### config.mk
export PLATFORM = asap7
export DESIGN_NAME = pushbutton_conditioner
export DESIGN_NICKNAME = d
export VERILOG_FILES = /design/src/rtl/pushbutton_conditioner.sv
export SDC_FILE = /design/constraint.sdc
export NUM_CORES = 1
export LEC_CHECK = 0
export ABC_AREA = 1
export BUFFER_PORTS_ARGS = -buffer_cell BUFx2_ASAP7_75t_R
export CORE_MARGIN = 1
export CORE_UTILIZATION = 45
export CORNER = BC
export CTS_CLUSTER_SIZE = 28
export DETAILED_ROUTE_END_ITERATION = 16
export PLACE_DENSITY = 0.66
export SYNTH_ARGS = -nofsm -noshare
export SYNTH_HDL_FRONTEND = slang
export SYNTH_SLANG_ARGS = --single-unit
### constraint.sdc
# times in ps, capacitances in fF
create_clock -name clock -period 300 [get_ports clock]
set_clock_uncertainty 20 [all_clocks]
set_input_delay 30 -clock clock [delete_from_list [all_inputs] [get_ports clock]]
set_output_delay 30 -clock clock [all_outputs]
set_load 2 [all_outputs]
### src/rtl/pushbutton_conditioner.sv
// pushbutton_conditioner
//   Input stage for the CPU pushbuttons port. Each raw button line is passed
//   through a 2-FF synchroniser and then debounced by its own small FSM and
//   counter; a new level is accepted only after DEBOUNCE_CYCLES consecutive
//   synchronised samples at that value.
//
//   Ports
//     clock        system clock, rising edge
//     reset        synchronous, active-low reset
//     raw_buttons  asynchronous button inputs, 1 = pressed
//     ack          per-bit clear of the sticky press flag (PB_STICKY_EN only)
//     buttons_out  debounced level, or sticky press flag with PB_STICKY_EN
//     press_pulse  one-cycle pulse on each accepted 0->1 transition
//     busy         high while any bit is part-way through a debounce
//
//   Build option
//     PB_STICKY_EN  when defined, buttons_out holds a per-bit flag that is set
//                   by press_pulse and cleared by ack (set wins).

module pushbutton_conditioner #(
    parameter int WIDTH           = 4,
    parameter int DEBOUNCE_CYCLES = 16,
    parameter int CNT_W           = 5
) (
    input  logic             clock,
    input  logic             reset,
    input  logic [WIDTH-1:0] raw_buttons,
    input  logic [WIDTH-1:0] ack,
    output logic [WIDTH-1:0] buttons_out,
    output logic [WIDTH-1:0] press_pulse,
    output logic             busy
);

    typedef enum logic [1:0] {
        STABLE_LOW,
        WAIT_HIGH,
        STABLE_HIGH,
        WAIT_LOW
    } state_t;

    localparam logic [CNT_W-1:0] CNT_ONE  = CNT_W'(1);
    localparam logic [CNT_W-1:0] CNT_LAST = CNT_W'(DEBOUNCE_CYCLES - 1);

    logic [WIDTH-1:0] s1_q, s2_q;
    state_t           state_q [WIDTH];
    state_t           state_d [WIDTH];
    logic [CNT_W-1:0] cnt_q   [WIDTH];
    logic [CNT_W-1:0] cnt_d   [WIDTH];
    logic [WIDTH-1:0] level_q, level_d;
    logic [WIDTH-1:0] pulse_q, pulse_d;
    logic             busy_q, busy_d;

    always_ff @(posedge clock) begin
        if (!reset) begin
            s1_q    <= '0;
            s2_q    <= '0;
            level_q <= '0;
            pulse_q <= '0;
            busy_q  <= 1'b0;
            for (int unsigned i = 0; i < WIDTH; i++) begin
                state_q[i] <= STABLE_LOW;
                cnt_q[i]   <= '0;
            end
        end else begin
            s1_q    <= raw_buttons;
            s2_q    <= s1_q;
            level_q <= level_d;
            pulse_q <= pulse_d;
            busy_q  <= busy_d;
            for (int unsigned i = 0; i < WIDTH; i++) begin
                state_q[i] <= state_d[i];
                cnt_q[i]   <= cnt_d[i];
            end
        end
    end

    always_comb begin
        level_d = level_q;
        pulse_d = '0;
        busy_d  = 1'b0;
        for (int unsigned i = 0; i < WIDTH; i++) begin
            state_d[i] = state_q[i];
            cnt_d[i]   = cnt_q[i];
            case (state_q[i])
                STABLE_LOW: begin
                    if (s2_q[i]) begin
                        state_d[i] = WAIT_HIGH;
                        cnt_d[i]   = CNT_ONE;
                    end else begin
                        cnt_d[i]   = '0;
                    end
                end
                WAIT_HIGH: begin
                    if (!s2_q[i]) begin
                        state_d[i] = STABLE_LOW;
                        cnt_d[i]   = '0;
                    end else if (cnt_q[i] == CNT_LAST) begin
                        state_d[i] = STABLE_HIGH;
                        level_d[i] = 1'b1;
                        pulse_d[i] = 1'b1;
                    end else begin
                        cnt_d[i]   = cnt_q[i] + CNT_ONE;
                    end
                end
                STABLE_HIGH: begin
                    if (!s2_q[i]) begin
                        state_d[i] = WAIT_LOW;
                        cnt_d[i]   = CNT_ONE;
                    end
                end
                WAIT_LOW: begin
                    if (s2_q[i]) begin
                        state_d[i] = STABLE_HIGH;
                        cnt_d[i]   = '0;
                    end else if (cnt_q[i] == CNT_LAST) begin
                        state_d[i] = STABLE_LOW;
                        level_d[i] = 1'b0;
                    end else begin
                        cnt_d[i]   = cnt_q[i] + CNT_ONE;
                    end
                end
                default: begin
                    state_d[i] = STABLE_LOW;
                    cnt_d[i]   = '0;
                end
            endcase
            // busy follows the next state so it changes on the same edge as the FSM
            if (state_d[i] == WAIT_HIGH || state_d[i] == WAIT_LOW) begin
                busy_d = 1'b1;
            end
        end
    end

    assign press_pulse = pulse_q;
    assign busy        = busy_q;

`ifdef PB_STICKY_EN
    logic [WIDTH-1:0] sticky_q;

    // Set is taken from the visible press_pulse, so an ack in the pulse cycle loses
    always_ff @(posedge clock) begin
        if (!reset) begin
            sticky_q <= '0;
        end else begin
            sticky_q <= pulse_q | (sticky_q & ~ack);
        end
    end

    assign buttons_out = sticky_q;
`else
    logic unused_ack;

    assign unused_ack  = ^ack;
    assign buttons_out = level_q;
`endif

endmodule

==> impl_metrics.toml, run 1 <==
[sta]
min_period_over_period_pct = 59.5
worst-slew-pin-transition_ps = 84.6
drv_slew = 0
setup_viol = 0
final.setup.tns_ps = 0
fin_crit_ps = 179
fmax_mhz = 5600
relSlewSlack_pct = 73.6
hold_viol_final = 0
rsz0062_at_grt = "false"

[worst_hold_path]
hold_path.class = "in2reg"
min_to = "s1_q[0]"
min-delay-start = "raw_buttons[0]"
hold_depth = 4

[layout]
finalInstanceArea_um2 = 36.8
layout.nets = 279
seq_area_um2 = 13.1
num-fill-cells = 385
multi_input_area_um2 = 17.4
syn_to_final_growth_pct = 11.8
drive_above_1_share_pct = 34.4
n_antenna_cell = 0

[routing]
ant_nets = 0
drt_iter0_drc = 30
drt-pass1-iter-count = 2
viasPerCell = 5.55
wl_m3_um = 199
drc = 0
wl_m2_um = 188
routed_wl_um = 417
wl_m4_um = 17
wl_per_cell_um = 1.26
vias = 1842

[critical_path]
reg2reg_slack_ps = 121
worstPathRequired_ps = 307
cp_max_fo = 4
r2r_cells = 6
crit_type = "reg2reg"
crit_path_start = "cnt_q[3][0]"
reg2reg_from = "cnt_q[3][0]"
start_kind = "flop"
endpoint_kind = "flop"
arrival_ps = 186
r2r_end = "busy"

[die]
die_w_um = 10.5
die_y_um = 10.5
rows = 31
core_um2 = 71.0
start_util_pct = 46.3
dieArea_um2 = 111
ios = 19

[synth]
avgSynthCellArea_um2 = 0.136
yosys_most_used_dff = "DFFHQNx1"
async_flop_share_pct = 0
yosys_register_bits = 45
yosys_warnings = 1
syn_nets = 251
synthesis.area_um2 = 32.9
synth_cells = 241
yosysSeqAreaShare_pct = 39.9
ys_types = 29

[flow_run]
maxCapViolCount = 0

[global_routing]
grt-ovfl-total = 0
grt_pass1_vias = 1789
grt_busiest_layer = "M2"
grt_usage_pct = 4.99
grt_start_max_net_pins = 29
m2_usage_pct = 11.3
grt_pass1_wl_um = 730
m3_usage_pct = 9.39
grtUsagem4_pct = 1.90

[clock_tree]
clkLatencyLatePin_ps = 40
cts_hold_buffers = 9
cts_root_buf = "BUFx2"
clock-sinks = 45
clk_pin_slew_ps = 28
postCtsSetupBuffers = 0
clk_path_buf_depth = 2
cts_tree = "built"
post_cts_resized = 0
h-tree-depth = 2
cts_made_buffers = 5

[placed_design]
hpwlAfterDp_um = 303
numPortBuffers = 14
gp_congestion = 0.533
placed_area_um2 = 35.4

[power]
power.total_mw = 0.359
power.leakage_nw = 21.4
p_per_area_nw_per_um2 = 9770
ir_drop_v = 0.00173

[outcome]
status = "complete, no violations"
final cells by class:
class / instances / share of cell area (%)
flip-flops and latches: 45 / 35.7
multi-input cells: 148 / 47.2
well taps: 62 / 4.92
repair buffers: 25 / 4.96
clock buffers: 8 / 1.59
inverters: 44 / 5.59
how the worst max path moves through the flow:
| stage | to | cells past startpoint |
|---|---|---|
| 3_3_place_gp | press_pulse[0] | 4 |
| 5_1_grt | busy | 6 |
| 6_report | busy | 6 |
| 3_5_place_dp | press_pulse[0] | 4 |
| 2_1_floorplan | buttons_out[3] | 6 |
| 4_1_cts | busy | 6 |
worst max-delay path: stages (launching register included):
cell	delay, ps
DFFHQNx1	56
NOR2x2	21
NAND3x2	16
NOR2x2	17
NAND2x2	15
AOI21x1	10
AOI21x1	8
report_power, final:
part	internal, mW	switching [mW]
logic	0.00978	0.0128
clock network	0.0353	0.0702
registers	0.228	0.00320
total	0.273	0.0862
cells in the mapped netlist, types with 4 or more instances:
cell	instances	area, um2
NAND2x1	16	1.40
OA21x2	12	1.22
AND2x2	9	0.787
XOR2x2	9	1.44
NOR3x1	5	0.802
NOR2x2	10	1.46
AO21x1	4	0.350
NOR2x1	19	1.66
AOI211x1	4	0.700
AND3x1	9	0.787
NAND2x2	9	1.31
OAI21x1	4	0.467
DFFHQNx1	45	13.1
AOI21x1	25	2.92
INVx1	38	1.66
INVx2	4	0.233
routing by layer:
| layer | vias up | share of wire [%] |
|---|---|---|
| M1 | 812 | - |
| M2 | 984 | 45 |
| M3 | 32 | 48 |
| M4 | 14 | 4.1 |
| M5 | 0 | 2.6 |
| M6 | 0 | 0 |
| M7 | - | 0 |
cells by family (layout without fill, tap and decap cells):
kind of cell,after synthesis,in the layout,share of synthesized area (%)
buffers and inverters,48,77,7.23
XOR/XNOR,11,11,5.41
flip-flops,45,45,39.9
AND/OR/NAND/NOR,82,82,27.6
AO/OA/AOI/OAI,55,55,19.8
state kept, by name, summed over array words and instances, names as in the netlist:
signal / count
press_pulse: 4
busy: 1
buttons_out: 4
cnt_q: 20
s2_q: 4
s1_q: 4
state_q: 8
metrics by stage:
stage | setup WS (ps) | utilization, % | std cells | hold slack (ps)
3_3_place_gp | 105 | 49.8 | 313 | 13.0
4_1_cts | 121 | 51.6 | 330 | 0.802
6_report | 121 | 51.8 | 332 | 2.84
5_1_grt | 116 | 51.8 | 332 | 0.0816
3_5_place_dp | 104 | 49.8 | 313 | 13.1
2_1_floorplan | 127 | - | 241 | 12.2
layout by cell type, fill, tap and decap left out, drive strengths merged:
cell type / synthesis / layout
OA21: 12 / 12
DFFHQN: 45 / 45
AOI21: 25 / 25
OR3: 1 / 1
NOR2: 29 / 29
AOI22: 2 / 2
OAI21: 4 / 4
XOR2: 9 / 9
NAND3: 2 / 2
NOR3: 5 / 5
AND3: 9 / 9
AOI221: 1 / 1
XNOR2: 2 / 2
AND2: 9 / 9
OAI22: 1 / 1
AO21: 6 / 6
OR4: 2 / 2
INV: 44 / 44
NAND2: 25 / 25
AOI211: 4 / 4
BUF: 4 / 33
No activity file was read; power rests on OpenSTA's default activity.
==> run 2: changes to the inputs <==
--- a/config.mk
+++ b/config.mk
@@ -5,14 +5,14 @@
 export SDC_FILE = /design/constraint.sdc
 export NUM_CORES = 1
 export LEC_CHECK = 0
-export ABC_AREA = 1
+export ABC_AREA = 0
 export BUFFER_PORTS_ARGS = -buffer_cell BUFx2_ASAP7_75t_R
 export CORE_MARGIN = 1
 export CORE_UTILIZATION = 45
 export CORNER = BC
 export CTS_CLUSTER_SIZE = 28
 export DETAILED_ROUTE_END_ITERATION = 16
-export PLACE_DENSITY = 0.66
+export PLACE_DENSITY = 0.68
 export SYNTH_ARGS = -nofsm -noshare
 export SYNTH_HDL_FRONTEND = slang
 export SYNTH_SLANG_ARGS = --single-unit
==> constraint.sdc (replaced) <==
# times in ps, capacitances in fF
create_clock -name clock -period 160 [get_ports clock]
set_clock_uncertainty 20 [all_clocks]
set_input_delay 16 -clock clock [delete_from_list [all_inputs] [get_ports clock]]
set_output_delay 16 -clock clock [all_outputs]
set_load 2 [all_outputs]
==> run 2 against run 1 <==
Net effect:
- the flow now finishes with violations (setup timing)
- non-clock buffer count increased by 58
- global-route usage grew 1.2 points
- area after synthesis down 10%
- wire length rose by 13%
- count of clock-buffer cells in the layout did not move
- critical path type unchanged
- largest cell class unchanged
==> impl_metrics.toml, run 2 <==
[die]
rows = 29
dieArea_um2 = 102
die_w_um = 10.1
ios = 19
die_y_um = 10.1
start_util_pct = 46.9
core_um2 = 63.0

[outcome]
violations = "setup timing"
status = "finished with violations"

[global_routing]
grt_usage_pct = 6.19
grt_start_max_net_pins = 25
grt-ovfl-total = 0
grt_pass1_vias = 2093
grt_pass1_wl_um = 827

[synth]
synth_top_area_cell = "DFFHQNx1"
synth-simple-area-share_pct = 25.6
yosysSeqAreaShare_pct = 44.4
synth_area_leaders = "DFFHQNx1, AND2x2, INVx1"
avgSynthCellArea_um2 = 0.129
synthesis.area_um2 = 29.6
async_flop_share_pct = 0
synth_compound_gate_area_share_pct = 20.6
yosys_most_used_dff = "DFFHQNx1"
synth.most_common_cell = "DFFHQNx1"
yosys_warnings = 1
syn_nets = 239
synth_comb_area_leader = "simple AND/OR/NAND/NOR gates"
synth_common_cells = "DFFHQNx1, INVx1, AND2x2"
synthAdderAreaFrac_pct = 0
synth_cells = 229
ys_types = 26
yosys_register_bits = 45
synth-xor-area-share_pct = 2.17
synth_top_area_share_pct = 44.4

[layout]
final_common_cell = "BUFx3"
reg_top3 = "cnt_q: 20 flops, state_q: 8 flops"
n_antenna_cell = 0
layout.nets = 322
registers.top_by_ff_count = "cnt_q"
drive_above_1_share_pct = 48.2
syn_to_final_growth_pct = 31.5
layout_common_cells = "BUFx3, DFFHQNx1, BUFx2"
fin_cells = 371
largest_reg_flops = 20

[clock_tree]
cts_made_buffers = 5
h-tree-depth = 2
cts_root_buf = "BUFx2"
cts_tree = "built"
clk_path_buf_depth = 2
clkLatencyLatePin_ps = 40
clk_pin_slew_ps = 29
clock-sinks = 45

[power]
power.leakage_nw = 28.6
p_switching_mw = 0.163
pwr-share-seq_pct = 58.6
clkPwrFrac_pct = 34.1
intPower_mw = 0.572
power.total_mw = 0.734
ir_drop_v = 0.00411
netSwitchingFraction_pct = 22.2
p_per_area_nw_per_um2 = 18900
combPwrFrac_pct = 7.3

[routing]
top_layer = "M5"
wl_m2_um = 191
drt_iter0_drc = 48
drc = 0
wl_m3_um = 234
wl_per_cell_um = 1.27
vias = 2195
drt-pass1-iter-count = 3
ant_nets = 0
wl_m4_um = 33
viasPerCell = 5.92
routed_wl_um = 473

[sta]
rsz0062_at_grt = "true"
worst-slew-pin-transition_ps = 40.9
fin_crit_ps = 169
hold_viol_final = 0
min_period_over_period_pct = 106
final.setup.tns_ps = -43.1
setup_viol = 13
fmax_mhz = 5910
drv_slew = 0
relSlewSlack_pct = 87.2
hold_slack_ps = 11.5
setup_slack_ps = -9.10

[critical_path]
reg2reg_slack_ps = -9
crit_slowest_cell = "DFFHQNx2"
path_cells = "OR4x1 -> OR3x2 -> AO221x1 -> OA21x2"
start_kind = "flop"
worstPathRequired_ps = 184
r2r_cells = 4
cp_max_fo = 5
endpoint_kind = "flop"
arrival_ps = 193
slowest_delay_ps = 46
crit_type = "reg2reg"

[worst_hold_path]
hold_path.class = "in2reg"
hold_depth = 4

[placed_design]
hpwlAfterDp_um = 334
gp_congestion = 0.532
numPortBuffers = 14
placed_cells = 336
pre_cts_slack_ps = -16.1

[flow_run]
maxCapViolCount = 0
==> run 2: cell count changes after synthesis, sizes merged, moves of 5 or more <==
| cell | delta |
|---|---|
| NAND2 | -18 |
| AOI21 | -24 |
| OAI21 | +5 |
| NOR2 | -21 |
| AND2 | +10 |
| OR3 | +11 |
| AO21 | +11 |
| OR2 | +6 |
| INV | -8 |
| AO32 | +6 |
| AND3 | +7 |
| OA211 | +9 |
| XOR2 | -5 |
==> run 2: power groups by stage <==
| stage | combinational (mW) | clock (mW) | sequential, mW |
|---|---|---|---|
| after floorplan | 0.0275 | 0 | 0.449 |
| after global placement | 0.0420 | 0 | 0.447 |
| after detailed placement | 0.0422 | 0 | 0.447 |
| after CTS | 0.0530 | 0.254 | 0.430 |
| after global routing | 0.0560 | 0.266 | 0.431 |
| final | 0.0535 | 0.251 | 0.430 |
==> run 2: final cells by class <==
cell class | count | area, um2
Fill cell | 350 | 24.1
Timing Repair Buffer | 83 | 6.90
Multi-Input combinational cell | 141 | 14.7
Tap cell | 58 | 1.69
Inverter | 36 | 1.57
Clock buffer | 8 | 0.831
Sequential cell | 45 | 13.2
==> run 2: what timing repair did <==
action / 4_1_cts / 5_1_grt
cloned: 0 / 0
setup buffers: 4 / 4
pin swaps: 13 / 10
endpoints found under the setup margin: 22 / 27
resized for setup: 3 / 4
endpoints found under the hold margin: 28 / 0
hold buffers: 19 / 0
==> run 2: final timing paths <==
path | startpoint | to
max | cnt_q[3][0] | busy
min | reset | cnt_q[0][3]
max reg2reg | cnt_q[3][0] | busy
min reg2reg | s1_q[3] | s2_q[3]
==> run 2: routing by layer <==
metal,vias up,GRT usage (%)
M1,946,-
M2,1162,13.4
M3,76,12.2
M4,11,2.11
M5,0,2.49
M6,0,0
M7,-,0
==> run 2: logic make-up after synthesis <==
logic type | after synthesis
xor+xnor | 4
buf+inv | 43
compound gates | 56
simple gates | 81
flops | 45
==> run 2: through the flow <==
| step | cell area (um2) | util, % |
|---|---|---|
| 6_report | 38.9 | 61.7 |
| 2_1_floorplan | 29.7 | - |
| 3_3_place_gp | 35.6 | 56.6 |
| 5_1_grt | 38.9 | 61.7 |
| 4_1_cts | 38.3 | 60.8 |
| 3_5_place_dp | 35.6 | 56.6 |
==> run 2: critical path, delay by kind of cell (launching register included) <==
| family | cells | cell delay, ps |
|---|---|---|
| AND/OR/NAND/NOR | 2 | 66 |
| AO/OA/AOI/OAI | 2 | 40 |
| flip-flops | 1 | 46 |
==> run 3: changes to the inputs <==
--- a/config.mk
+++ b/config.mk
@@ -6,13 +6,16 @@
 export NUM_CORES = 1
 export LEC_CHECK = 0
 export ABC_AREA = 0
+export ABC_CLOCK_PERIOD_IN_PS = 160
 export BUFFER_PORTS_ARGS = -buffer_cell BUFx2_ASAP7_75t_R
+export CELL_PAD_IN_SITES_DETAIL_PLACEMENT = 0
+export CELL_PAD_IN_SITES_GLOBAL_PLACEMENT = 1
 export CORE_MARGIN = 1
-export CORE_UTILIZATION = 45
+export CORE_UTILIZATION = 42
 export CORNER = BC
 export CTS_CLUSTER_SIZE = 28
 export DETAILED_ROUTE_END_ITERATION = 16
-export PLACE_DENSITY = 0.68
+export PLACE_DENSITY = 0.77
 export SYNTH_ARGS = -nofsm -noshare
 export SYNTH_HDL_FRONTEND = slang
 export SYNTH_SLANG_ARGS = --single-unit
==> run 3 against run 2 <==
Net effect:
- the run still ends with setup timing unresolved
- hold slack worse by 3.1 ps
- total power fell by 2.1%
- design area decreased by 1.9%
- sequential share of layout area is 0.66 points higher
- die area increased by 5.7%
- worst setup slack got worse by 0.41 ps
- wire length is 1.3% higher
- critical endpoint unchanged
==> impl_metrics.toml, run 3 (same netlist as run 2, synthesis figures left out) <==
[sta]
rsz0062_at_grt = "true"
worst-slew-pin-transition_ps = 40.3
hold_slack_ps = 8.43
drv_slew = 0
setup_viol = 17
relSlewSlack_pct = 87.4
final.setup.tns_ps = -74.2
fin_crit_ps = 170
hold_viol_final = 0
min_period_over_period_pct = 106
fmax_mhz = 5900
setup_slack_ps = -9.51

[placed_design]
gp_congestion = 0.506
hpwlAfterDp_um = 338
numPortBuffers = 14

[global_routing]
grtUsagem4_pct = 1.90
grt_usage_pct = 5.73
grt_start_max_net_pins = 18
grt-ovfl-total = 0
grt_pass1_wl_um = 832
m3_usage_pct = 11.4
m2_usage_pct = 12.5
grt_pass1_vias = 2033
grt_busiest_layer = "M2"

[layout]
num-fill-cells = 365
layout.nets = 316
layout_common_cells = "DFFHQNx1, BUFx3, BUFx2"
largest_reg_flops = 20
reg_top3 = "cnt_q: 20 flops, state_q: 8 flops"
syn_to_final_growth_pct = 29.0
n_antenna_cell = 0
drive_above_1_share_pct = 45.9
registers.top_by_ff_count = "cnt_q"

[critical_path]
cp_max_fo = 5
path_cells = "OR4x1 -> OR3x2 -> AO221x1 -> OA21x2"
r2r_cells = 4
start_kind = "flop"
r2r_end = "busy"
slowest_delay_ps = 47
crit_type = "reg2reg"
endpoint_kind = "flop"
cpLargestDelayFamily = "simple AND/OR/NAND/NOR gates"
path_buf_inv = 0
reg2reg_from = "cnt_q[3][0]"
crit_slowest_cell = "DFFHQNx2"
reg2reg_slack_ps = -10
arrival_ps = 195
worstPathRequired_ps = 186

[routing]
wl_per_cell_um = 1.31
drt_iter0_drc = 35
drc = 0
vias = 2128
ant_nets = 0
routed_wl_um = 479
drt-pass1-iter-count = 4
viasPerCell = 5.80

[clock_tree]
clk_pin_slew_ps = 33
clock-sinks = 45
cts_tree = "built"
h-tree-depth = 2
clkLatencyLatePin_ps = 42
cts_root_buf = "BUFx2"
clk_path_buf_depth = 2
cts_made_buffers = 5

[die]
start_util_pct = 43.9
ios = 19
die_y_um = 10.4
rows = 30
die_w_um = 10.4
dieArea_um2 = 108
core_um2 = 67.4

[worst_hold_path]
hold_path.class = "in2reg"
hold_depth = 4
min-delay-start = "reset"
min_to = "cnt_q[0][3]"

[outcome]
status = "finished with violations"
violations = "setup timing"

[power]
power.total_mw = 0.719
power.leakage_nw = 27.4
p_per_area_nw_per_um2 = 18900
ir_drop_v = 0.00432

[flow_run]
maxCapViolCount = 0
==> run 3: changes by cell type in the layout (fill, tap and decap cells not counted), moves of 2 or more <==
cell / before / now
BUFx3: 48 / 43
BUFx4f: 2 / 0
NOR2x1: 4 / 7
NOR2x2: 4 / 1
==> run 3: power breakdown <==
part | leakage [nW] | internal [mW] | total, mW | switching, mW
registers | 7.47 | 0.427 | 0.431 | 0.00353
clock network | 0.538 | 0.0964 | 0.236 | 0.140
logic | 19.4 | 0.0299 | 0.0527 | 0.0228
total | 27.4 | 0.553 | 0.719 | 0.166
==> run 3: routing by layer <==
layer	share of wire, %	wire, um	vias to the layer above
M1	-	-	934
M2	43	206	1121
M3	49	234	64
M4	6.1	29	9
M5	2.1	10	0
M6	0	0	0
M7	0	0	-
==> run 3: cell type report <==
cell class              count  area (um2)  share of cell area (%)
clock buffers               7       0.671                    1.76
clock inverters             1      0.0729                   0.191
flip-flops and latches     45        13.2                    34.5
well taps                  60        1.75                    4.59
multi-input cells         141        14.6                    38.3
repair buffers             77        6.31                    16.6
inverters                  36        1.57                    4.13
==> run 3: worst max path at each step <==
stage                           start        endpoint  slack [ps]  depth (start not counted)
after floorplan           cnt_q[2][0]            busy         -19                          5
after global routing      cnt_q[3][1]            busy         -14                          4
after detailed placement  cnt_q[0][3]  buttons_out[0]         -14                          4
after global placement    cnt_q[0][3]  buttons_out[0]         -13                          4
final                     cnt_q[3][0]            busy         -10                          4
after CTS                 cnt_q[3][0]            busy          -8                          4
==> run 3: worst reg2reg max path: cells and delay by family (launching register included) <==
family	cells	stage delay, ps
AOI/OAI and AO/OA	2	40
DFF	1	47
and+or+nand+nor	2	67
==> run 3: what timing repair did <==
item	in CTS	in global routing
pin swaps	10	10
setup buffers	5	2
endpoints found under the setup margin	22	27
endpoints found under the hold margin	24	0
resized for setup	2	2
hold buffers	19	0
gates cloned	0	0
==> run 3: through the flow <==
stage,instances,area [um2],util [%],setup WS [ps]
6_report,367,38.1,56.6,-9.51
5_1_grt,367,38.1,56.6,-14.2
4_1_cts,365,37.8,56.2,-8.10
3_5_place_dp,333,35.2,52.3,-14.4
3_3_place_gp,333,35.2,52.3,-13.3
2_1_floorplan,229,29.7,-,-19.0
